This run uses the IHP SG13G2 PDK with a modified .lib file. The gates' delay, capacitance and power values were changed, so the results differ from those of the original IHP SG13G2. The other PDK files (.lef, .gds, wire RC) are unchanged.

**config.mk**
```make
export PLATFORM = ihp-sg13g2
export DESIGN_NAME = mc_sequencer
export DESIGN_NICKNAME = d
export VERILOG_FILES = /design/src/rtl/mc_sequencer.sv
export SDC_FILE = /design/constraint.sdc
export NUM_CORES = 1
export LEC_CHECK = 0
export ABC_CLOCK_PERIOD_IN_PS = 2020
export BUFFER_PORTS_ARGS = -buffer_cell sg13g2_buf_2
export CORE_ASPECT_RATIO = 0.75
export CORE_MARGIN = 20
export CORE_UTILIZATION = 30
export DETAILED_ROUTE_END_ITERATION = 10
export LIB_FILES = /design/modified/sg13g2_stdcell_typ_1p20V_25C.lib
export SLEW_MARGIN = 20
export SYNTH_ARGS = -nofsm -noshare
export SYNTH_HDL_FRONTEND = slang
export SYNTH_SLANG_ARGS = --single-unit
```
**constraint.sdc**
```tcl
create_clock -name clock -period 2.02 [get_ports clock]
set_clock_uncertainty 0.2 [all_clocks]
set_input_delay 0.303 -clock clock [delete_from_list [all_inputs] [get_ports clock]]
set_output_delay 0.303 -clock clock [all_outputs]
set_load 0.05 [all_outputs]
```
**src/rtl/mc_sequencer.sv**
```systemverilog
// ---------------------------------------------------------------------------
// mc_sequencer
//
// Multicycle control sequencer for the TiniSOC core. It steps one instruction
// at a time through FETCH -> LATCH -> EXEC -> (MEM) -> WB. The FETCH and MEM
// states wait on memory ready signals and have optional timeouts. Halts are
// taken only at instruction boundaries. A wrapping counter tracks the number
// of retired instructions.
//
// Handshake: IM_enable/IM_read (and DM_enable with DM_read/DM_write) stay
// asserted for as long as the sequencer is in FETCH (MEM). The access
// completes on the first rising edge at which IM_ready (DM_ready) is 1.
// There is no separate acceptance phase. Ready is ignored in all other
// states.
//
// Ports:
//   clock            rising-edge system clock
//   reset            asynchronous, active-low reset
//   mem_read         decoded load (sampled in EXEC)
//   mem_write        decoded store (sampled in EXEC)
//   IM_ready         instruction memory data valid
//   DM_ready         data memory access complete
//   halt_req         halt request, honoured at instruction boundaries
//   enable_fetch     latch IR (LATCH)
//   enable_pc        advance PC (LATCH)
//   enable_execute   ALU/operand stage strobe (EXEC)
//   enable_writeback register file write strobe (WB)
//   IM_enable/IM_read/IM_write  instruction memory controls (IM_write = 0)
//   DM_enable/DM_read/DM_write  data memory controls (MEM)
//   halted           sequencer is in HALT
//   error            sticky timeout / illegal-op error (ERR)
//   state            current state encoding, for debug
//   retired          completed-instruction count, wraps
// ---------------------------------------------------------------------------
module mc_sequencer #(
  parameter int IM_WAIT_MAX      = 8,
  parameter int DM_WAIT_MAX      = 8,
  parameter int WAIT_W           = 4,
  parameter int SKIP_WB_ON_STORE = 1,
  parameter int RET_W            = 32
) (
  input  logic             clock,
  input  logic             reset,
  input  logic             mem_read,
  input  logic             mem_write,
  input  logic             IM_ready,
  input  logic             DM_ready,
  input  logic             halt_req,
  output logic             enable_fetch,
  output logic             enable_pc,
  output logic             enable_execute,
  output logic             enable_writeback,
  output logic             IM_enable,
  output logic             IM_read,
  output logic             IM_write,
  output logic             DM_enable,
  output logic             DM_read,
  output logic             DM_write,
  output logic             halted,
  output logic             error,
  output logic [2:0]       state,
  output logic [RET_W-1:0] retired
);

  typedef enum logic [2:0] {
    S_IDLE  = 3'd0,
    S_FETCH = 3'd1,
    S_LATCH = 3'd2,
    S_EXEC  = 3'd3,
    S_MEM   = 3'd4,
    S_WB    = 3'd5,
    S_HALT  = 3'd6,
    S_ERR   = 3'd7
  } state_t;

  // Counter value on the last allowed non-ready cycle. Only used when the
  // matching timeout is enabled (MAX != 0).
  localparam logic [WAIT_W-1:0] IM_LAST = WAIT_W'(IM_WAIT_MAX - 1);
  localparam logic [WAIT_W-1:0] DM_LAST = WAIT_W'(DM_WAIT_MAX - 1);
  localparam bit IM_TO_EN  = (IM_WAIT_MAX != 0);
  localparam bit DM_TO_EN  = (DM_WAIT_MAX != 0);
  localparam bit SKIP_WB   = (SKIP_WB_ON_STORE != 0);

  state_t            st;
  logic [WAIT_W-1:0] wait_cnt;
  // The load/store decision is captured in EXEC. This keeps the DM
  // controls free of any combinational path from the decoder inputs.
  logic              op_read;
  logic              op_write;

  always_ff @(posedge clock or negedge reset) begin
    if (!reset) begin
      st       <= S_IDLE;
      wait_cnt <= '0;
      retired  <= '0;
      op_read  <= 1'b0;
      op_write <= 1'b0;
    end else begin
      case (st)
        S_IDLE: st <= halt_req ? S_HALT : S_FETCH;

        S_FETCH: begin
          if (IM_ready) begin
            st       <= S_LATCH;
            wait_cnt <= '0;
          end else if (IM_TO_EN && (wait_cnt == IM_LAST)) begin
            st       <= S_ERR;
            wait_cnt <= '0;
          end else begin
            wait_cnt <= wait_cnt + 1'b1;
          end
        end

        S_LATCH: st <= S_EXEC;

        S_EXEC: begin
          op_read  <= mem_read;
          op_write <= mem_write;
          if (mem_read && mem_write)      st <= S_ERR;
          else if (mem_read || mem_write) st <= S_MEM;
          else                            st <= S_WB;
        end

        S_MEM: begin
          if (DM_ready) begin
            wait_cnt <= '0;
            if (op_write && SKIP_WB) begin
              // A store that skips WB retires here, so this edge is also
              // an instruction boundary for halt sampling.
              retired <= retired + 1'b1;
              st      <= halt_req ? S_HALT : S_FETCH;
            end else begin
              st <= S_WB;
            end
          end else if (DM_TO_EN && (wait_cnt == DM_LAST)) begin
            st       <= S_ERR;
            wait_cnt <= '0;
          end else begin
            wait_cnt <= wait_cnt + 1'b1;
          end
        end

        S_WB: begin
          retired <= retired + 1'b1;
          st      <= halt_req ? S_HALT : S_FETCH;
        end

        S_HALT: if (!halt_req) st <= S_FETCH;

        S_ERR: st <= S_ERR;

        default: st <= S_ERR;
      endcase
    end
  end

  // Moore decode: depends only on the state register and the operation
  // bits captured in EXEC.
  always_comb begin
    enable_fetch     = 1'b0;
    enable_pc        = 1'b0;
    enable_execute   = 1'b0;
    enable_writeback = 1'b0;
    IM_enable        = 1'b0;
    IM_read          = 1'b0;
    DM_enable        = 1'b0;
    DM_read          = 1'b0;
    DM_write         = 1'b0;
    halted           = 1'b0;
    error            = 1'b0;
    case (st)
      S_FETCH: begin
        IM_enable = 1'b1;
        IM_read   = 1'b1;
      end
      S_LATCH: begin
        enable_fetch = 1'b1;
        enable_pc    = 1'b1;
      end
      S_EXEC:  enable_execute   = 1'b1;
      S_MEM: begin
        DM_enable = 1'b1;
        DM_read   = op_read;
        DM_write  = op_write;
      end
      S_WB:    enable_writeback = 1'b1;
      S_HALT:  halted           = 1'b1;
      S_ERR:   error            = 1'b1;
      default: ;
    endcase
  end

  assign IM_write = 1'b0;
  assign state    = st;

endmodule

```
**ihp-sg13g2_excerpts/config.mk**
```make
# Excerpt of ihp-sg13g2/config.mk
# The design's config.mk overrides what is set with ?=.
export DONT_USE_CELLS += \
sg13g2_lgcp_1 \
sg13g2_sighold \
sg13g2_slgcp_1 \
sg13g2_dfrbp_2
export CORE_MARGIN ?= 17.5
export PLACE_DENSITY ?= 0.65
export MIN_ROUTING_LAYER    ?= Metal2
export MAX_ROUTING_LAYER    ?= Metal5
```
**ihp-sg13g2_excerpts/tech.lef**
```lef
# Excerpt of ihp-sg13g2/lef/sg13g2_tech.lef
LAYER Metal2
  TYPE ROUTING ;
  DIRECTION VERTICAL ;
  PITCH 0.48 ;
  WIDTH 0.20 ;
END Metal2
LAYER Metal3
  TYPE ROUTING ;
  DIRECTION HORIZONTAL ;
  PITCH 0.42 ;
  WIDTH 0.20 ;
END Metal3
LAYER Metal4
  TYPE ROUTING ;
  DIRECTION VERTICAL ;
  PITCH 0.48 ;
  WIDTH 0.20 ;
END Metal4
LAYER Metal5
  TYPE ROUTING ;
  DIRECTION HORIZONTAL ;
  PITCH 0.42 ;
  WIDTH 0.20 ;
END Metal5
# Excerpt of ihp-sg13g2/lef/sg13g2_stdcell.lef
SITE CoreSite
  CLASS CORE ;
  SIZE 0.48 BY 3.78 ;
END CoreSite
```
**ihp-sg13g2_excerpts/setRC.tcl**
```tcl
# Excerpt of ihp-sg13g2/setRC.tcl
# Resistance in kohm and capacitance in pF, per um of wire. Final timing uses extracted values instead.
set_layer_rc -layer Metal2 -resistance 2.53519E-03 -capacitance 1.69121E-04
set_layer_rc -layer Metal3 -resistance 1.54329E-03 -capacitance 1.82832E-04
set_layer_rc -layer Metal4 -resistance 6.31424E-04 -capacitance 1.66454E-04
set_layer_rc -layer Metal5 -resistance 6.84051E-04 -capacitance 8.57431E-05
set_wire_rc -signal -resistance 2.07259E-03 -capacitance 1.73072E-04
set_wire_rc -clock -resistance 2.48603E-03 -capacitance 1.44812E-04
```
**ihp-sg13g2_excerpts/modified/cells.lib**
```liberty
/* modified .lib (not the original values) */
/* Excerpt of the modified library that the flow read. It holds, for a selection of cell families,
   the type with the most instances after synthesis (run 1). Some cells of the worst setup path
   after layout (run 1) are included. Some of that path's arcs have their delay table, with only the
   index points near the path's slews and loads. The other tables are samples, cut to their first
   index points. Other cells, attributes and tables are omitted. */
/* /design/modified/sg13g2_stdcell_typ_1p20V_25C.lib (modified) */
library (sg13g2_stdcell_typ_1p20V_25C) {
  delay_model : table_lookup;
  capacitive_load_unit (1,pf);
  leakage_power_unit : "1pW";
  time_unit : "1ns";
  voltage_unit : "1V";
  nom_voltage : 1.2;
  power_lut_template (POWER_7x7ds1) {
    variable_1 : input_transition_time;
    variable_2 : total_output_net_capacitance;
  }
  lu_table_template (TIMING_DELAY_7x7ds1) {
    variable_1 : input_net_transition;
    variable_2 : total_output_net_capacitance;
  }
  power_lut_template (passive_POWER_7x1ds1) {
    variable_1 : input_transition_time;
  }
  cell (sg13g2_a21oi_1) {
    area : 9.072;
    cell_leakage_power : 247.27;
    pin (Y) {
      direction : "output";
      function : "!((A1*A2)+B1)";
      max_capacitance : 0.3;
      timing () {
        related_pin : "A1";
        timing_sense : negative_unate;
        timing_type : combinational;
        cell_rise (TIMING_DELAY_7x7ds1) {
          index_1 ("0.0186, 0.0966");
          index_2 ("0.001, 0.0234, 0.039");
          values ( \
            "0.0394046, 0.150111, 0.225738", \
            "0.0610242, 0.177376, 0.25336" \
          );
        }
      }
    }
    pin (A1) {
      direction : "input";
      capacitance : 0.00295364;
      rise_capacitance : 0.0029262;
      fall_capacitance : 0.00298108;
    }
    pin (A2) {
      direction : "input";
      capacitance : 0.0029885;
      rise_capacitance : 0.0030339;
      fall_capacitance : 0.0029431;
    }
    pin (B1) {
      direction : "input";
      capacitance : 0.00282072;
      rise_capacitance : 0.00288982;
      fall_capacitance : 0.00275163;
    }
  }
  cell (sg13g2_and2_1) {
    area : 9.072;
    cell_leakage_power : 140.362;
    pin (X) {
      direction : "output";
      function : "(A*B)";
      max_capacitance : 0.3;
      timing () {
        related_pin : "A";
        timing_sense : positive_unate;
        timing_type : combinational;
        cell_rise (TIMING_DELAY_7x7ds1) {
          index_1 ("0.0186, 0.0966");
          index_2 ("0.001, 0.0234");
          values ( \
            "0.0371266, 0.0756459", \
            "0.0551528, 0.0942172" \
          );
        }
      }
    }
    pin (A) {
      direction : "input";
      capacitance : 0.0019832;
      rise_capacitance : 0.00198461;
      fall_capacitance : 0.00198178;
    }
    pin (B) {
      direction : "input";
      capacitance : 0.00197817;
      rise_capacitance : 0.00201981;
      fall_capacitance : 0.00193654;
    }
  }
  cell (sg13g2_buf_1) {
    area : 7.2576;
    cell_leakage_power : 215.118;
    pin (X) {
      direction : "output";
      function : "A";
      max_capacitance : 0.3;
      timing () {
        related_pin : "A";
        timing_sense : positive_unate;
        timing_type : combinational;
        cell_rise (TIMING_DELAY_7x7ds1) {
          index_1 ("0.0186, 0.0966, 0.174, 0.3294");
          index_2 ("0.0234, 0.039");
          values ( \
            "0.0657295, 0.0905679", \
            "0.08506, 0.109939", \
            "0.097344, 0.122176", \
            "0.115541, 0.140326" \
          );
        }
      }
    }
    pin (A) {
      direction : "input";
      capacitance : 0.00233129;
      rise_capacitance : 0.00236151;
      fall_capacitance : 0.00230107;
    }
  }
  cell (sg13g2_buf_2) {
    area : 9.072;
    pin (X) {
      direction : "output";
      function : "A";
      max_capacitance : 0.6;
      timing () {
        related_pin : "A";
        timing_sense : positive_unate;
        timing_type : combinational;
        cell_rise (TIMING_DELAY_7x7ds1) {
          index_1 ("0.0186, 0.0966, 0.174");
          index_2 ("0.0468, 0.078");
          values ( \
            "0.0719351, 0.0968812", \
            "0.0938921, 0.118811", \
            "0.108545, 0.133501" \
          );
        }
      }
    }
    pin (A) {
      direction : "input";
      capacitance : 0.00269784;
      rise_capacitance : 0.00274289;
      fall_capacitance : 0.00265279;
    }
  }
  cell (sg13g2_dfrbpq_1) {
    area : 48.9888;
    cell_leakage_power : 525.831;
    pin (Q) {
      direction : "output";
      function : "IQ";
      max_capacitance : 0.3;
      timing () {
        related_pin : "CLK";
        timing_sense : non_unate;
        timing_type : rising_edge;
        cell_rise (TIMING_DELAY_7x7ds1) {
          index_1 ("0.0186, 0.0966, 0.174");
          index_2 ("0.001, 0.0234, 0.039");
          values ( \
            "0.129739, 0.183891, 0.219844", \
            "0.160923, 0.215553, 0.251601", \
            "0.182228, 0.236757, 0.272797" \
          );
        }
      }
    }
    pin (CLK) {
      direction : "input";
      capacitance : 0.00279738;
      rise_capacitance : 0.00299904;
      fall_capacitance : 0.0025621;
      internal_power () {
        rise_power (passive_POWER_7x1ds1) {
          index_1 ("0.0186, 0.0966, 0.174");
          values ( \
            "0.0110468, 0.0106605, 0.0106869" \
          );
        }
      }
    }
    pin (D) {
      direction : "input";
      capacitance : 0.00143382;
      rise_capacitance : 0.00142363;
      fall_capacitance : 0.00144402;
    }
    pin (RESET_B) {
      direction : "input";
      capacitance : 0.00513753;
      rise_capacitance : 0.00514756;
      fall_capacitance : 0.00512916;
    }
    ff (IQ,IQN) {
      clear : "RESET_B'";
      clocked_on : "CLK";
      next_state : "D";
    }
  }
  cell (sg13g2_inv_1) {
    area : 5.4432;
    cell_leakage_power : 81.9042;
    pin (Y) {
      direction : "output";
      function : "!(A)";
      max_capacitance : 0.3;
      timing () {
        related_pin : "A";
        timing_sense : negative_unate;
        timing_type : combinational;
        cell_rise (TIMING_DELAY_7x7ds1) {
          index_1 ("0.0186, 0.0966, 0.174");
          index_2 ("0.001, 0.0234");
          values ( \
            "0.0129558, 0.053485", \
            "0.025095, 0.0802488", \
            "0.0311594, 0.101449" \
          );
        }
      }
    }
    pin (A) {
      direction : "input";
      capacitance : 0.00283878;
      rise_capacitance : 0.00289001;
      fall_capacitance : 0.00278755;
    }
  }
  cell (sg13g2_mux2_1) {
    area : 18.144;
    cell_leakage_power : 468.044;
    pin (X) {
      direction : "output";
      function : "(!S*A0)+(S*A1)";
      max_capacitance : 0.3;
      timing () {
        related_pin : "A0";
        timing_sense : positive_unate;
        timing_type : combinational;
        cell_rise (TIMING_DELAY_7x7ds1) {
          index_1 ("0.0186, 0.0966, 0.174");
          index_2 ("0.001, 0.0234, 0.039");
          values ( \
            "0.0676534, 0.128128, 0.16614", \
            "0.0980647, 0.158824, 0.196918", \
            "0.118759, 0.180283, 0.2185" \
          );
        }
      }
    }
    pin (A0) {
      direction : "input";
      capacitance : 0.00278055;
      rise_capacitance : 0.00282301;
      fall_capacitance : 0.00273808;
    }
    pin (A1) {
      direction : "input";
      capacitance : 0.00288461;
      rise_capacitance : 0.0029269;
      fall_capacitance : 0.00284232;
    }
    pin (S) {
      direction : "input";
      capacitance : 0.00505031;
      rise_capacitance : 0.00509659;
      fall_capacitance : 0.00500403;
    }
  }
  cell (sg13g2_nand3_1) {
    area : 9.072;
    cell_leakage_power : 95.0314;
    pin (Y) {
      direction : "output";
      function : "!(A*B*C)";
      max_capacitance : 0.3;
      timing () {
        related_pin : "A";
        timing_sense : negative_unate;
        timing_type : combinational;
        cell_rise (TIMING_DELAY_7x7ds1) {
          index_1 ("0.0186, 0.0966");
          index_2 ("0.001, 0.0234, 0.039");
          values ( \
            "0.0202387, 0.0706159, 0.104775", \
            "0.0389424, 0.104571, 0.139828" \
          );
        }
      }
      internal_power () {
        related_pin : "C";
        rise_power (POWER_7x7ds1) {
          index_1 ("0.0186, 0.0966");
          index_2 ("0.001, 0.0234");
          values ( \
            "0.00235165, 0.00236357", \
            "0.00213936, 0.00225689" \
          );
        }
      }
    }
    pin (A) {
      direction : "input";
      capacitance : 0.00290857;
      rise_capacitance : 0.0029449;
      fall_capacitance : 0.00287224;
    }
    pin (B) {
      direction : "input";
      capacitance : 0.00303958;
      rise_capacitance : 0.00314606;
      fall_capacitance : 0.00293311;
    }
    pin (C) {
      direction : "input";
      capacitance : 0.00300896;
      rise_capacitance : 0.00313125;
      fall_capacitance : 0.00288667;
    }
  }
  cell (sg13g2_nor2_1) {
    area : 7.2576;
    cell_leakage_power : 121.068;
    pin (Y) {
      direction : "output";
      function : "!(A+B)";
      max_capacitance : 0.3;
      timing () {
        related_pin : "A";
        timing_sense : negative_unate;
        timing_type : combinational;
        cell_rise (TIMING_DELAY_7x7ds1) {
          index_1 ("0.0186, 0.0966, 0.174");
          index_2 ("0.001, 0.0234");
          values ( \
            "0.0226519, 0.0933752", \
            "0.0354297, 0.110182", \
            "0.0423727, 0.124846" \
          );
        }
      }
    }
    pin (A) {
      direction : "input";
      capacitance : 0.00243254;
      rise_capacitance : 0.00240974;
      fall_capacitance : 0.00245534;
    }
    pin (B) {
      direction : "input";
      capacitance : 0.00233525;
      rise_capacitance : 0.00239422;
      fall_capacitance : 0.00227627;
    }
  }
  cell (sg13g2_o21ai_1) {
    area : 9.072;
    cell_leakage_power : 231.751;
    pin (Y) {
      direction : "output";
      function : "!((A1+A2)*B1)";
      max_capacitance : 0.3;
      timing () {
        related_pin : "A1";
        timing_sense : negative_unate;
        timing_type : combinational;
        cell_rise (TIMING_DELAY_7x7ds1) {
          index_1 ("0.0186, 0.0966");
          index_2 ("0.001, 0.0234");
          values ( \
            "0.0588205, 0.196792", \
            "0.0839065, 0.225308" \
          );
        }
      }
    }
    pin (A1) {
      direction : "input";
      capacitance : 0.00340527;
      rise_capacitance : 0.00349882;
      fall_capacitance : 0.00331171;
    }
    pin (A2) {
      direction : "input";
      capacitance : 0.00337401;
      rise_capacitance : 0.00356282;
      fall_capacitance : 0.0031852;
    }
    pin (B1) {
      direction : "input";
      capacitance : 0.00324173;
      rise_capacitance : 0.00333262;
      fall_capacitance : 0.00315084;
    }
  }
  cell (sg13g2_or4_1) {
    area : 14.5152;
    cell_leakage_power : 249.459;
    pin (X) {
      direction : "output";
      function : "(A+B+C+D)";
      max_capacitance : 0.3;
      timing () {
        related_pin : "A";
        timing_sense : positive_unate;
        timing_type : combinational;
        cell_rise (TIMING_DELAY_7x7ds1) {
          index_1 ("0.0186, 0.0966");
          index_2 ("0.001, 0.0234");
          values ( \
            "0.039179, 0.0795708", \
            "0.0641654, 0.104468" \
          );
        }
      }
    }
    pin (A) {
      direction : "input";
      capacitance : 0.00209616;
      rise_capacitance : 0.00210683;
      fall_capacitance : 0.00208549;
    }
    pin (B) {
      direction : "input";
      capacitance : 0.00202269;
      rise_capacitance : 0.00205112;
      fall_capacitance : 0.00199427;
    }
    pin (C) {
      direction : "input";
      capacitance : 0.00199616;
      rise_capacitance : 0.00203745;
      fall_capacitance : 0.00195487;
    }
    pin (D) {
      direction : "input";
      capacitance : 0.00192965;
      rise_capacitance : 0.00201412;
      fall_capacitance : 0.00184519;
    }
  }
  cell (sg13g2_tielo) {
    area : 7.2576;
    cell_leakage_power : 112.225;
    pin (L_LO) {
      direction : "output";
      function : "0";
    }
  }
  cell (sg13g2_xnor2_1) {
    area : 14.5152;
    cell_leakage_power : 253.197;
    pin (Y) {
      direction : "output";
      function : "!(A^B)";
      max_capacitance : 0.3;
      timing () {
        related_pin : "A";
        timing_sense : non_unate;
        timing_type : combinational;
        cell_rise (TIMING_DELAY_7x7ds1) {
          index_1 ("0.0186, 0.0966, 0.174");
          index_2 ("0.001, 0.0234, 0.039");
          values ( \
            "0.0359014, 0.123034, 0.182389", \
            "0.0540789, 0.144265, 0.20386", \
            "0.0653712, 0.162602, 0.222712" \
          );
        }
      }
      internal_power () {
        related_pin : "B";
        rise_power (POWER_7x7ds1) {
          index_1 ("0.0186, 0.0966");
          index_2 ("0.001, 0.0234, 0.039");
          values ( \
            "0.0081933, 0.00815925, 0.00797336", \
            "0.00784599, 0.00800837, 0.00796891" \
          );
        }
      }
    }
    pin (A) {
      direction : "input";
      capacitance : 0.00489096;
      rise_capacitance : 0.00491983;
      fall_capacitance : 0.00486208;
    }
    pin (B) {
      direction : "input";
      capacitance : 0.00442683;
      rise_capacitance : 0.00444536;
      fall_capacitance : 0.0044083;
    }
  }
}
```
Results with the modified .lib:
== After elaboration in Yosys (flattened, before gate mapping) ==
Cells that the tools add are included.
Cells by class
  add/subtract/negate cells: 2
  reductions and logical operators: 7
  equal/unequal tests: 11
  multiplexer cells: 25
Operator list (number)
  two-way mux 32 bit: 2
  case mux 32 bit (2 select lines): 1
  adder 32 x 1 -> 32 bit, second input constant: 1
  case mux 3 bit (7 select lines): 1
  two-way mux 3 bit: 6
  == test 3 bit, second input constant: 4
  two-way mux 4 bit: 3
  two-way mux 1 bit: 10
  case mux 4 bit (2 select lines): 1
  == test 3 x 2 -> 1 bit, second input constant: 2
  inequality test 2 bit, second input constant: 3
  adder 4 x 1 -> 4 bit, second input constant: 1
  == test 4 x 3 -> 1 bit, second input constant: 1
  nonzero test 2 bit: 2
  == test 3 x 1 -> 1 bit, second input constant: 1
  zero test 3 bit: 1
  AND reduction 3 bit: 1
  two-way mux 2 bit: 1
  OR reduction 2 bit: 1
  logical AND 1 bit: 1
  logical OR 1 bit: 1
Word-level totals
  output and inout bits: 47
  register bits: 41
  word-level logic and storage cells: 50

== Longest topological paths before layout ==
Gate-level depths: netlist (run 1).
  depth after elaboration: 4
  mapped depth: 7

== Worst setup path after synthesis (run 1) ==
OpenSTA, ideal clock, no wires.
  kind: register to output
  from: reg st[1] (netlist: state[1])
  to: out enable_pc
  path slack: 0.615 ns
  cell stages (with the launch flop): 6
  path buffers: 3
  required time: 1.517 ns
  arrival: 0.902 ns
  cells stage by stage: dfrbpq_1 buf_1 buf_1 inv_1 nor3_1 buf_1
Between the ends
  cells in the longest elaborated chain, start to end: 2
Ends and longest elaborated chain
  start, declared: line 84  | state_t st;
  start signal, assigned: line 100  | S_IDLE: st <= halt_req ? S_HALT : S_FETCH;
  start signal, assigned: line 131  | st <= halt_req ? S_HALT : S_FETCH;
  start signal, assigned: line 145  | st <= halt_req ? S_HALT : S_FETCH;
  == test 3 x 2 -> 1 bit
  two-way mux 1 bit
  end, declared: line 50  | output logic enable_pc,
No other way between the ends.

== Final worst setup path (run 1) ==
  from: reg st[0] (netlist: state[0])
  to: out enable_writeback
Between the ends
  cells in the longest elaborated chain, start to end: 2
Ends and longest elaborated chain
  == test 3 bit: line 171  | case (st)
  two-way mux 1 bit: line 171
  end, declared: line 52  | output logic enable_writeback,
No other way between the ends.

== The excerpt's cells in the synthesized netlist (run 1) ==
Cells by type
  dfrbpq_1: number 41, area of all instances 2008.5 sq um
  xnor2_1: number 29, area of all instances 420.9 sq um
  nor2_1: number 17, area of all instances 123.4 sq um
  nand3_1: number 14, area of all instances 127.0 sq um
  buf_1: number 11, area of all instances 79.8 sq um
  o21ai_1: number 10, area of all instances 90.7 sq um
  a21oi_1: number 8, area of all instances 72.6 sq um
  and2_1: number 8, area of all instances 72.6 sq um
  inv_1: number 4, area of all instances 21.8 sq um
  mux2_1: number 3, area of all instances 54.4 sq um
  or4_1: number 1, area of all instances 14.5 sq um
  buf_2: number 1, area of all instances 9.1 sq um
  tielo: number 1, area of all instances 7.3 sq um
  types not in the excerpt (15): number 64, area of all instances 689.4 sq um
  all cells: number 212, area of all instances 3792.0 sq um

== Slew, load and delay along the final worst setup path (run 1) ==
Extracted parasitics: loads include the wires, and delays are computed at the effective capacitance, not at the whole load.
Start of the path
  kind: register to output
  launch clock arrival: 0.1208 ns
Arcs
  dfrbpq_1: arc CLK to Q, edges rise to rise, input wire delay 0.0000 ns, input slew 0.0248 ns, load 0.0294 pF, arc delay 0.2000 ns, arrival at the output 0.3209 ns
  buf_1: arc A to X, edges rise to rise, input wire delay 0.0005 ns, input slew 0.1037 ns, load 0.0327 pF, arc delay 0.1008 ns, arrival at the output 0.4222 ns
  buf_1: arc A to X, edges rise to rise, input wire delay 0.0002 ns, input slew 0.0792 ns, load 0.0318 pF, arc delay 0.0940 ns, arrival at the output 0.5164 ns
  and2_1: arc A to X, edges rise to rise, input wire delay 0.0002 ns, input slew 0.0771 ns, load 0.0035 pF, arc delay 0.0550 ns, arrival at the output 0.5716 ns
  buf_2: arc A to X, edges rise to rise, input wire delay 0.0000 ns, input slew 0.0166 ns, load 0.0533 pF, arc delay 0.0760 ns, arrival at the output 0.6476 ns
At the end point
  arrival: 0.6484 ns
  required time: 1.5170 ns
  path slack: 0.8686 ns

Results with the modified .lib:
==> results of run 1 <==
## sequential cells by signal, summed over array words and instances (netlist names)
| name | flops |
|---|---|
| state | 3 |
| retired | 32 |
| op_read | 1 |
| op_write | 1 |
| wait_cnt | 4 |
## metrics by stage
step / instance area [sq um] / power (mW) / hold WS [ns]
floorplan: 3790 / 2.03 / -0.0107
global placement: 4280 / 2.31 / 0.000138
detailed placement: 4280 / 2.33 / 0.00297
CTS: 4450 / 2.79 / 0.00889
global route: 4450 / 2.91 / 0.0161
finish: 4450 / 2.77 / 0.00765
## routing by layer
metal / global-route usage / share of wire
Metal4: 0 / 0.0096
Metal3: 0.0756 / 0.47
Metal2: 0.104 / 0.52
Metal5: 0 / 0
## worst min-delay path, cell delays in order (launching register included)
cell and delay [ns]:
dfrbpq_1 0.13, inv_1 0.03, nor3_1 0.02
## final timing paths
| path | start | end | depth (start not counted) |
|---|---|---|---|
| setup / recovery | state[0] | enable_writeback | 4 |
| hold / removal | wait_cnt[3] | wait_cnt[3] | 2 |
| setup reg to reg | state[2] | retired[11] | 6 |
| hold reg to reg | wait_cnt[3] | wait_cnt[3] | 2 |
| max in group asynchronous | reset | wait_cnt[3] | 4 |
| min in group asynchronous | reset | retired[17] | 1 |
## logic make-up after synthesis
family,after synthesis,synth area share
other cells,1,0.00191
simple gates,91,0.225
flops,41,0.530
buf+inv,16,0.0292
compound gates,25,0.0660
mux,3,0.0144
xor+xnor,35,0.134
## layout make-up
class / count / area [sq um] / share of cell area
Inverter: 4 / 21.8 / 0.00490
Multi-Input combinational cell: 154 / 1670 / 0.375
Timing Repair Buffer: 66 / 573 / 0.129
Clock buffer: 9 / 131 / 0.0294
Tie cell: 1 / 7.26 / 0.00163
Clock inverter: 7 / 38.1 / 0.00857
Sequential cell: 41 / 2010 / 0.452
## cells in the final DEF (no fill, tap or decap), types with 2 or more instances in the layout
| cell type | n |
|---|---|
| o21ai_1 | 10 |
| buf_1 | 14 |
| buf_4 | 9 |
| nand4_1 | 13 |
| nor2b_1 | 6 |
| a22oi_1 | 3 |
| and3_1 | 6 |
| xor2_1 | 6 |
| nand3_1 | 14 |
| nor3_1 | 2 |
| nand2b_1 | 5 |
| nor2_1 | 17 |
| xnor2_1 | 29 |
| and4_1 | 2 |
| nand2_1 | 13 |
| mux2_1 | 3 |
| inv_1 | 11 |
| dfrbpq_1 | 41 |
| buf_2 | 52 |
| a221oi_1 | 2 |
| a21o_1 | 2 |
| a21oi_1 | 8 |
| and2_1 | 8 |
## where the power goes
| group | switching [mW] | internal [mW] |
|---|---|---|
| clock network | 0.189 | 0.270 |
| registers | 0.0985 | 1.28 |
| logic | 0.556 | 0.378 |
| total | 0.843 | 1.93 |
==> metrics.txt, run 1 <==
Placer Congestion 0.512; DRC 0; Die H 137 um; max incr delay on CP 0.20 ns; total number of vias 1644; crit share post-route 0.570; RSZ-0062 raised after global routing no; CP top delay family buffers and inverters; DR WL Metal4 70 um; Final Hold Fails 0; # resized after CTS 0; die area 0.0233 sq mm; die width 170 um; hold buffers post-CTS 0; Metal3 WL post-DR 3400 um; # IOs 54; Post-Syn Instances 212; Buf/Inv on CP 3; share of layout cells above drive strength 1 0.227; routed len/inst 25.9 um; worst vdd ir 4790 uV; Setup Buffers After CTS 0; number of tapcells 0; max_slew headroom 0.919; top post-synthesis cells by area dfrbpq_1 53%, xnor2_1 11%, nand4_1 3.7%; Inserted Clock Buffers 9; syn avg cell area 17.9 sq um; Worst Setup Start Kind register; Final Non-Filler Cells 282; total core area 0.0122 sq mm; final worst setup slack 0.869 ns; crit-path cells buf_1, buf_1, and2_1, buf_2; most used cell, CP buf_1; post-route ant nets 0; IO buf count 52; Netlist cell types 28; CP max FO 8; mapped cell area 0.00379 sq mm; vias in the first global route 1786; largest net degree at the start of global routing 9; reg2reg setup slack 0.92 ns; DR vias/cell 5.83; Arr. time, crit path 0.65 ns; critical path type reg -> out; Iter 0 DRT Violations 55; CP Capture Type output pin; Synth Flop Type dfrbpq_1; register area share after synthesis 0.530; Ys Warns 1; CTS H-tree depth 3; max-slew violation count 0; Starting Density 0.310; FF+latch count, synth 41; setup_tns 0 ns; hpwl dp 5720 um; Clock Sink Count 41; count leader, synth dfrbpq_1; Clock Tree Root buf_4; DRT Pass-1 Iters 4; Total GRT Usage 0.0441; Synth-to-Final Area Change 17.2%; Rows 25; outcome finished clean; Leakage Power 950 nW; Place WS 0.865 ns; CTS tree done; diode count 0; Worst path slowest cell dfrbpq_1; power per cell area 624 mW/mm^2; Clock Path Buffers 2; initial antenna violation count 0; Yosys top cell area share 0.530; top cells by instance count after synthesis 41 x dfrbpq_1, 29 x xnor2_1, 17 x nor2_1; worst-skew pair later-pin latency 0.12 ns; Final Net Count 284; Syn Nets 219; Slew @ Worst Pin 0.202 ns; Metal2 Wirelength 3820 um; # Max-Cap Violations 0; first-pass GRT wire length 11500 um; post-layout util 0.363; max-fanout violation count 0; WL final 7290 um; Worst Hold Class reg -> reg; WP data required 1.52 ns; GRT overflow 0; fmax 869 MHz; area leader, netlist dfrbpq_1; min Tclk post-route 1.15 ns; # fillers 798; Clk pin slew, worst setup/hold paths 0.02 ns; final setup fails 0; placed insts 266
(Power assumes the default switching activity.)
==> run 2, diff against run 1 <==
ABC_AREA = 1   (was unset)
ABC_CLOCK_PERIOD_IN_PS = 1100   (was 2020)
clock period = 1.1 ns   (was 2.02 ns; I/O delays follow)
Results with the modified .lib:
==> run 2 against run 1 <==
The run now ends with hold timing, setup timing unresolved. Combinational power up 140%. Synthesized cell count up 29%. Cell area up 18%. First-iteration DRC count up 36%. Sequential share of layout area down 6.5 points. Final cell count up 38%. Die area up 5.7%. Largest cell class unchanged. Highest routed layer unchanged.
==> metrics.txt, run 2 <==
outcome complete, but fails checks; failing checks hold timing, setup timing; WL final 7860 um (+7.8%); area leader, netlist dfrbpq_1; Slew @ Worst Pin 0.137 ns (-0.0649 ns); share of layout cells above drive strength 1 0.327 (+0.100); DRC 0 (unchanged); DR vias/cell 4.93 (-16%); setup_tns -2.26 ns (-2.26 ns); most common cell after layout, fill and taps aside inv_1; fmax 732 MHz; max incr delay on CP 0.16 ns (-0.04 ns); # Max-Cap Violations 0 (unchanged); total core area 0.0132 sq mm (+7.9%); hpwl dp 6340 um (+11%); Leakage Power 971 nW (+2.1%); most flop-heavy register retired; # IOs 54 (unchanged); Worst Setup SP retired[2]; # fillers 864 (+8.3%); final setup fails 13 (+13); Buf/Inv on CP 3 (unchanged); max_slew headroom 0.945 (+0.0259); Netlist cell types 26 (-7.1%); die area 0.0247 sq mm (+5.7%); Seq. cell area 0.00203 sq mm (+0.90%); hold_ws -0.000463 ns (-0.00811 ns); critical path type reg -> reg; top post-synthesis cells by area dfrbpq_1 49%, inv_1 9.5%, xnor2_1 9.2%; WP data required 0.93 ns (-0.59 ns); Die H 141 um (+2.7%); Clock Tree Root buf_4; number of tapcells 0 (unchanged); Ys Warns 1 (unchanged); most frequent cells in the layout 75 x inv_1, 57 x buf_2, 43 x buf_1; vias in the first global route 2093 (+17%); Clock Sink Count 41 (unchanged); Worst Setup Start Kind register; Starting Density 0.309 (about the same); final worst setup slack -0.266 ns (-1.13 ns); Power Total 5.67 mW (+100%); FF+latch count, synth 41 (unchanged); Yosys top cell area share 0.492 (-0.0381); largest net degree at the start of global routing 9 (unchanged); CP top delay family simple AND/OR/NAND/NOR gates; Final Hold Fails 1 (+1); mapped cell area 0.00409 sq mm (+7.8%); CP Capture Type register; syn avg cell area 15.0 sq um (-16%); power per cell area 1080 mW/mm^2 (+73%); max reg flops 32 (unchanged); CTS tree done; worst-skew pair later-pin latency 0.12 ns (about the same); Syn Nets 280 (+28%); Synth-to-Final Area Change 28.2%; initial antenna violation count 0 (unchanged); Arr. time, crit path 1.20 ns (+0.55 ns); Worst path slowest cell dfrbpq_2; count leader, synth inv_1; die width 175 um (+2.9%); top cells by instance count after synthesis 71 x inv_1, 41 x dfrbpq_1, 34 x nor2_1; dpl cell area 0.00490 sq mm (+15%); Final Net Count 390 (+37%); crit share post-route 1.24; min-delay src wait_cnt[3]; diode count 0 (unchanged); first-pass GRT wire length 12700 um (+11%); routed len/inst 20.3 um (-22%); Clock Path Buffers 2 (unchanged); Place WS -0.270 ns (-1.14 ns); Inserted Clock Buffers 9 (unchanged); min Tclk post-route 1.37 ns; RSZ-0062 raised after global routing yes; Clk pin slew, worst setup/hold paths 0.03 ns (about the same); Total GRT Usage 0.0462 (+0.00209); IO buf count 52 (unchanged); DRT Pass-1 Iters 4 (unchanged); post-route ant nets 0 (unchanged); final instance area 0.00524 sq mm (+18%); max-fanout violation count 0 (unchanged); Post-Syn Instances 273 (+29%); area of the multi-input gates 0.00173 sq mm (+3.9%); Synth Flop Type dfrbpq_1; register area share after synthesis 0.492 (-0.0381); max-slew violation count 0 (unchanged); total number of vias 1911 (+16%); worst vdd ir 13400 uV (+180%); Placer Congestion 0.494 (-3.6%); CTS H-tree depth 3 (unchanged); CP max FO 5 (-3); worst reg2reg startpoint retired[2]; Worst Hold Class reg -> reg; crit-path cells inv_4, nor3_2, nand2_2, nor4_2, buf_2, nand2_2, nor3_2, nand2_2, nor3_2, nand2_2, nor4_2, nand2_2, nor4_2, nand2_2, nor4_2, nand2_2, nor4_1, nor2_1, inv_1; Rows 26 (+4.0%); most used cell, CP nand2_2; GRT overflow 0 (unchanged); Iter 0 DRT Violations 75 (+36%)
[run 2: cell types whose count changed after synthesis, sizes merged, moves of 5 or more]
| cell | previous run | this run |
|---|---|---|
| nor4 | 0 | 14 |
| nand3 | 14 | 2 |
| o21ai | 10 | 1 |
| nor3 | 3 | 19 |
| nand4 | 13 | 0 |
| and2 | 8 | 1 |
| nand2 | 13 | 28 |
| buf | 12 | 5 |
| nand2b | 5 | 0 |
| and3 | 6 | 0 |
| nor2 | 18 | 35 |
| inv | 4 | 73 |
[run 2: path summary, 6_finish.rpt]
| kind | to | slack [ns] | depth (start not counted) |
|---|---|---|---|
| worst max register to register | retired[29] | -0.27 | 19 |
| worst min register to register | wait_cnt[3] | -0.0005 | 1 |
| min in group asynchronous | retired[17] | 0.19 | 2 |
| max in group asynchronous | retired[30] | 0.28 | 4 |
| worst min-delay path | wait_cnt[3] | -0.0005 | 1 |
| worst max-delay path | retired[29] | -0.27 | 19 |
[run 2: routing by layer]
layer / up-vias / wire, um / track usage
Metal5: - / 0 / 0
Metal3: 24 / 3660 / 0.0787
Metal4: 0 / 123 / 0.000376
Metal2: 808 / 4070 / 0.110
Metal1: 1079 / - / -
[run 2: final cells by class]
| class | count | share of cell area |
|---|---|---|
| multi-input cells | 153 | 0.331 |
| flip-flops and latches | 41 | 0.387 |
| clock inverters | 7 | 0.00728 |
| clock buffers | 9 | 0.0249 |
| inverters | 73 | 0.0783 |
| tie cells | 1 | 0.00139 |
| repair buffers | 104 | 0.170 |
[run 2: logic make-up after synthesis]
| group | Yosys count | share of synthesized area |
|---|---|---|
| muxes | 1 | 0.00444 |
| and+or+nand+nor | 111 | 0.262 |
| xor gates and xnor gates | 28 | 0.0995 |
| other | 1 | 0.00178 |
| DFF | 41 | 0.492 |
| buffers and inverters | 78 | 0.109 |
| AOI/OAI and AO/OA | 13 | 0.0320 |
[run 2: timing repair]
action                     CTS  global route
setup buffers               15             4
gates resized for setup      7             8
setup endpoints to repair   13            20
hold endpoints to repair     6             0
hold buffers                 3             0
pin swaps                    5             5
[run 2: through the flow]
step | hold WS (ns) | instances | utilization
6_report | -0.000463 | 388 | 0.396
5_1_grt | 0.0178 | 388 | 0.396
4_1_cts | 0.00198 | 391 | 0.397
3_5_place_dp | -0.00135 | 359 | 0.371
3_3_place_gp | -0.00393 | 359 | 0.371
2_1_floorplan | -0.0112 | 273 | -
[run 2: power by group]
part / total (mW) / switching (mW) / internal (mW)
registers: 2.59 / 0.147 / 2.45
clock network: 0.852 / 0.356 / 0.495
logic: 2.22 / 1.33 / 0.894
==> run 3, diff against run 2 <==
TNS_END_PERCENT = 20   (was unset)
Results with the modified .lib:
==> run 3 against run 2 <==
The run ends with setup timing unresolved. Register-to-register slack got worse by 0.02 ns. Global-route usage rose by 0.16 points. Non-clock buffer count rose by 1. Count of clock-buffer cells in the layout did not move. Sequential cell count did not move. Final cell count rose by 0.26%. Combinational power barely moved. Setup slack got worse by 0.025 ns. Total power barely moved. Cell area rose by 0.42%. Critical path type unchanged. Largest power group unchanged. Highest routed layer unchanged.
==> metrics.txt, run 3 (synthesis gave the netlist of run 2 again) <==
CP max FO 5 (unchanged); most flop-heavy register retired; max-slew violation count 0 (unchanged); die width 175 um (unchanged); CP Capture Type register; hold-critical path depth 1 (unchanged); Clk pin slew, worst setup/hold paths 0.03 ns (about the same); register share of total power 0.459 (about the same); initial antenna violation count 0 (unchanged); routed len/inst 21.3 um (+5.3%); vias in the first global route 2124 (+1.5%); Final Hold Fails 0 (-1); Slew @ Worst Pin 0.117 ns (-0.0195 ns); largest net degree at the start of global routing 9 (unchanged); Die H 141 um (unchanged); Arr. time, crit path 1.22 ns (+0.02 ns); Synth-to-Final Area Change 28.7%; Starting Density 0.309 (unchanged); Clock Sink Count 41 (unchanged); # Max-Cap Violations 0 (unchanged); crit share post-route 1.26 (+0.0226); Placer Congestion 0.478 (-3.1%); GR Util Metal2 0.121 (+0.0109); critical path type reg -> reg; design internal power 3.82 mW (-0.37%); total core area 0.0132 sq mm (unchanged); hpwl dp 6630 um (+4.4%); post-route ant nets 0 (unchanged); first-pass GRT wire length 13100 um (+3.1%); final instance area 0.00526 sq mm (+0.42%); fmax 719 MHz (-1.8%); combinational share of power 0.390 (-0.002); Place WS -0.265 ns (+0.00550 ns); failing checks setup timing; post-layout util 0.398 (+0.00165); total number of vias 1933 (+1.2%); worst vdd ir 38300 uV (+190%); Metal3 GRT Util 0.0765 (-0.00224); reg2reg path depth 19 (unchanged); global routing's busiest layer Metal2; hold_ws 0.00173 ns (+0.00220 ns); IO buf count 52 (unchanged); Sw Share 0.325 (+0.00202); CTS H-tree depth 3 (unchanged); worst-skew pair later-pin latency 0.12 ns (about the same); dpl cell area 0.00485 sq mm (-0.89%); placed insts 357 (-0.56%); diode count 0 (unchanged); GRT overflow 0 (unchanged); share of layout cells above drive strength 1 0.329 (+0.00173); DR vias/cell 4.97 (+0.89%); Seq. cell area 0.00203 sq mm (unchanged); Clock Path Buffers 2 (unchanged); Clock power frac 0.151 (about the same); outcome complete, but fails checks; Iter 0 DRT Violations 73 (-2.7%); number of tapcells 0 (unchanged); Worst Hold Class reg -> reg; # fillers 858 (-0.69%); Final Non-Filler Cells 389 (+0.26%); Inserted Clock Buffers 9 (unchanged); Power Total 5.67 mW (about the same); Final Net Count 391 (+0.26%); Total GRT Usage 0.0478 (+0.00161); max_slew headroom 0.953 (+0.00779); final worst setup slack -0.291 ns (-0.0249 ns); Rows 26 (unchanged); die area 0.0247 sq mm (unchanged); DRT Pass-1 Iters 4 (unchanged); # IOs 54 (unchanged); final setup fails 15 (+2); area of the multi-input gates 0.00175 sq mm (+0.84%); WL final 8300 um (+5.6%); CTS tree done; Leakage Power 971 nW (about the same); Psw 1.84 mW (+0.55%); most common cell after layout, fill and taps aside inv_1; max-fanout violation count 0 (unchanged); DRC 0 (unchanged); WP data required 0.93 ns (about the same); Metal4 usage 0 (-0.000376); setup_tns -2.63 ns (-0.370 ns); Clock Tree Root buf_4; power per cell area 1080 mW/mm^2 (-0.49%); min Tclk post-route 1.39 ns (+0.0249 ns); Worst Setup Start Kind register; most frequent cells in the layout 75 x inv_1, 57 x buf_2, 44 x buf_1; max reg flops 32 (unchanged); RSZ-0062 raised after global routing yes
## run 3: repair_timing
item | in CTS | in global routing
pin swaps | 2 | 3
setup buffers | 4 | 9
hold buffers | 3 | 0
gates cloned | 0 | 0
gates resized for setup | 11 | 10
setup endpoints to repair | 14 | 17
hold endpoints to repair | 4 | 0
## run 3: area by class of cell
cell class,instances,share of cell area
tie cells,1,0.00138
clock inverters,7,0.00725
repair buffers,105,0.171
clock buffers,9,0.0248
multi-input cells,153,0.332
flip-flops and latches,41,0.385
inverters,73,0.0780
## run 3: per-layer routing
layer	routed length [um]	vias up
Metal3	3720	12
Metal5	0	-
Metal2	4510	841
Metal1	-	1080
Metal4	62	0
## run 3: path summary, 6_finish.rpt
kind / startpoint / end / slack [ns]
max: retired[2] / retired[30] / -0.29
min: wait_cnt[3] / wait_cnt[3] / 0.002
max reg2reg: retired[2] / retired[30] / -0.29
min reg2reg: wait_cnt[3] / wait_cnt[3] / 0.002
max in group asynchronous: reset / retired[19] / 0.29
min in group asynchronous: reset / retired[11] / 0.20
## run 3: worst max-delay path, stage by stage, from the launching register on
cell	delay, ns
dfrbpq_2	0.16
inv_4	0.02
nor3_2	0.07
nand2_2	0.05
nor4_2	0.07
buf_2	0.05
nand2_2	0.04
nor3_2	0.05
nand2_2	0.04
nor3_2	0.05
nand2_2	0.04
nor4_2	0.06
nand2_2	0.05
nor4_2	0.06
nand2_2	0.05
nor4_2	0.06
nand2_2	0.08
nor4_1	0.06
nor2_1	0.02
inv_1	0.02
## run 3: power groups by stage
stage          Clock (mW)  Combinational, mW  Sequential [mW]
2_1_floorplan           0               1.17             2.98
3_3_place_gp            0               2.13             2.61
3_5_place_dp            0               2.16             2.61
4_1_cts             0.877               2.19             2.60
5_1_grt             0.934               2.40             2.63
6_report            0.857               2.21             2.60
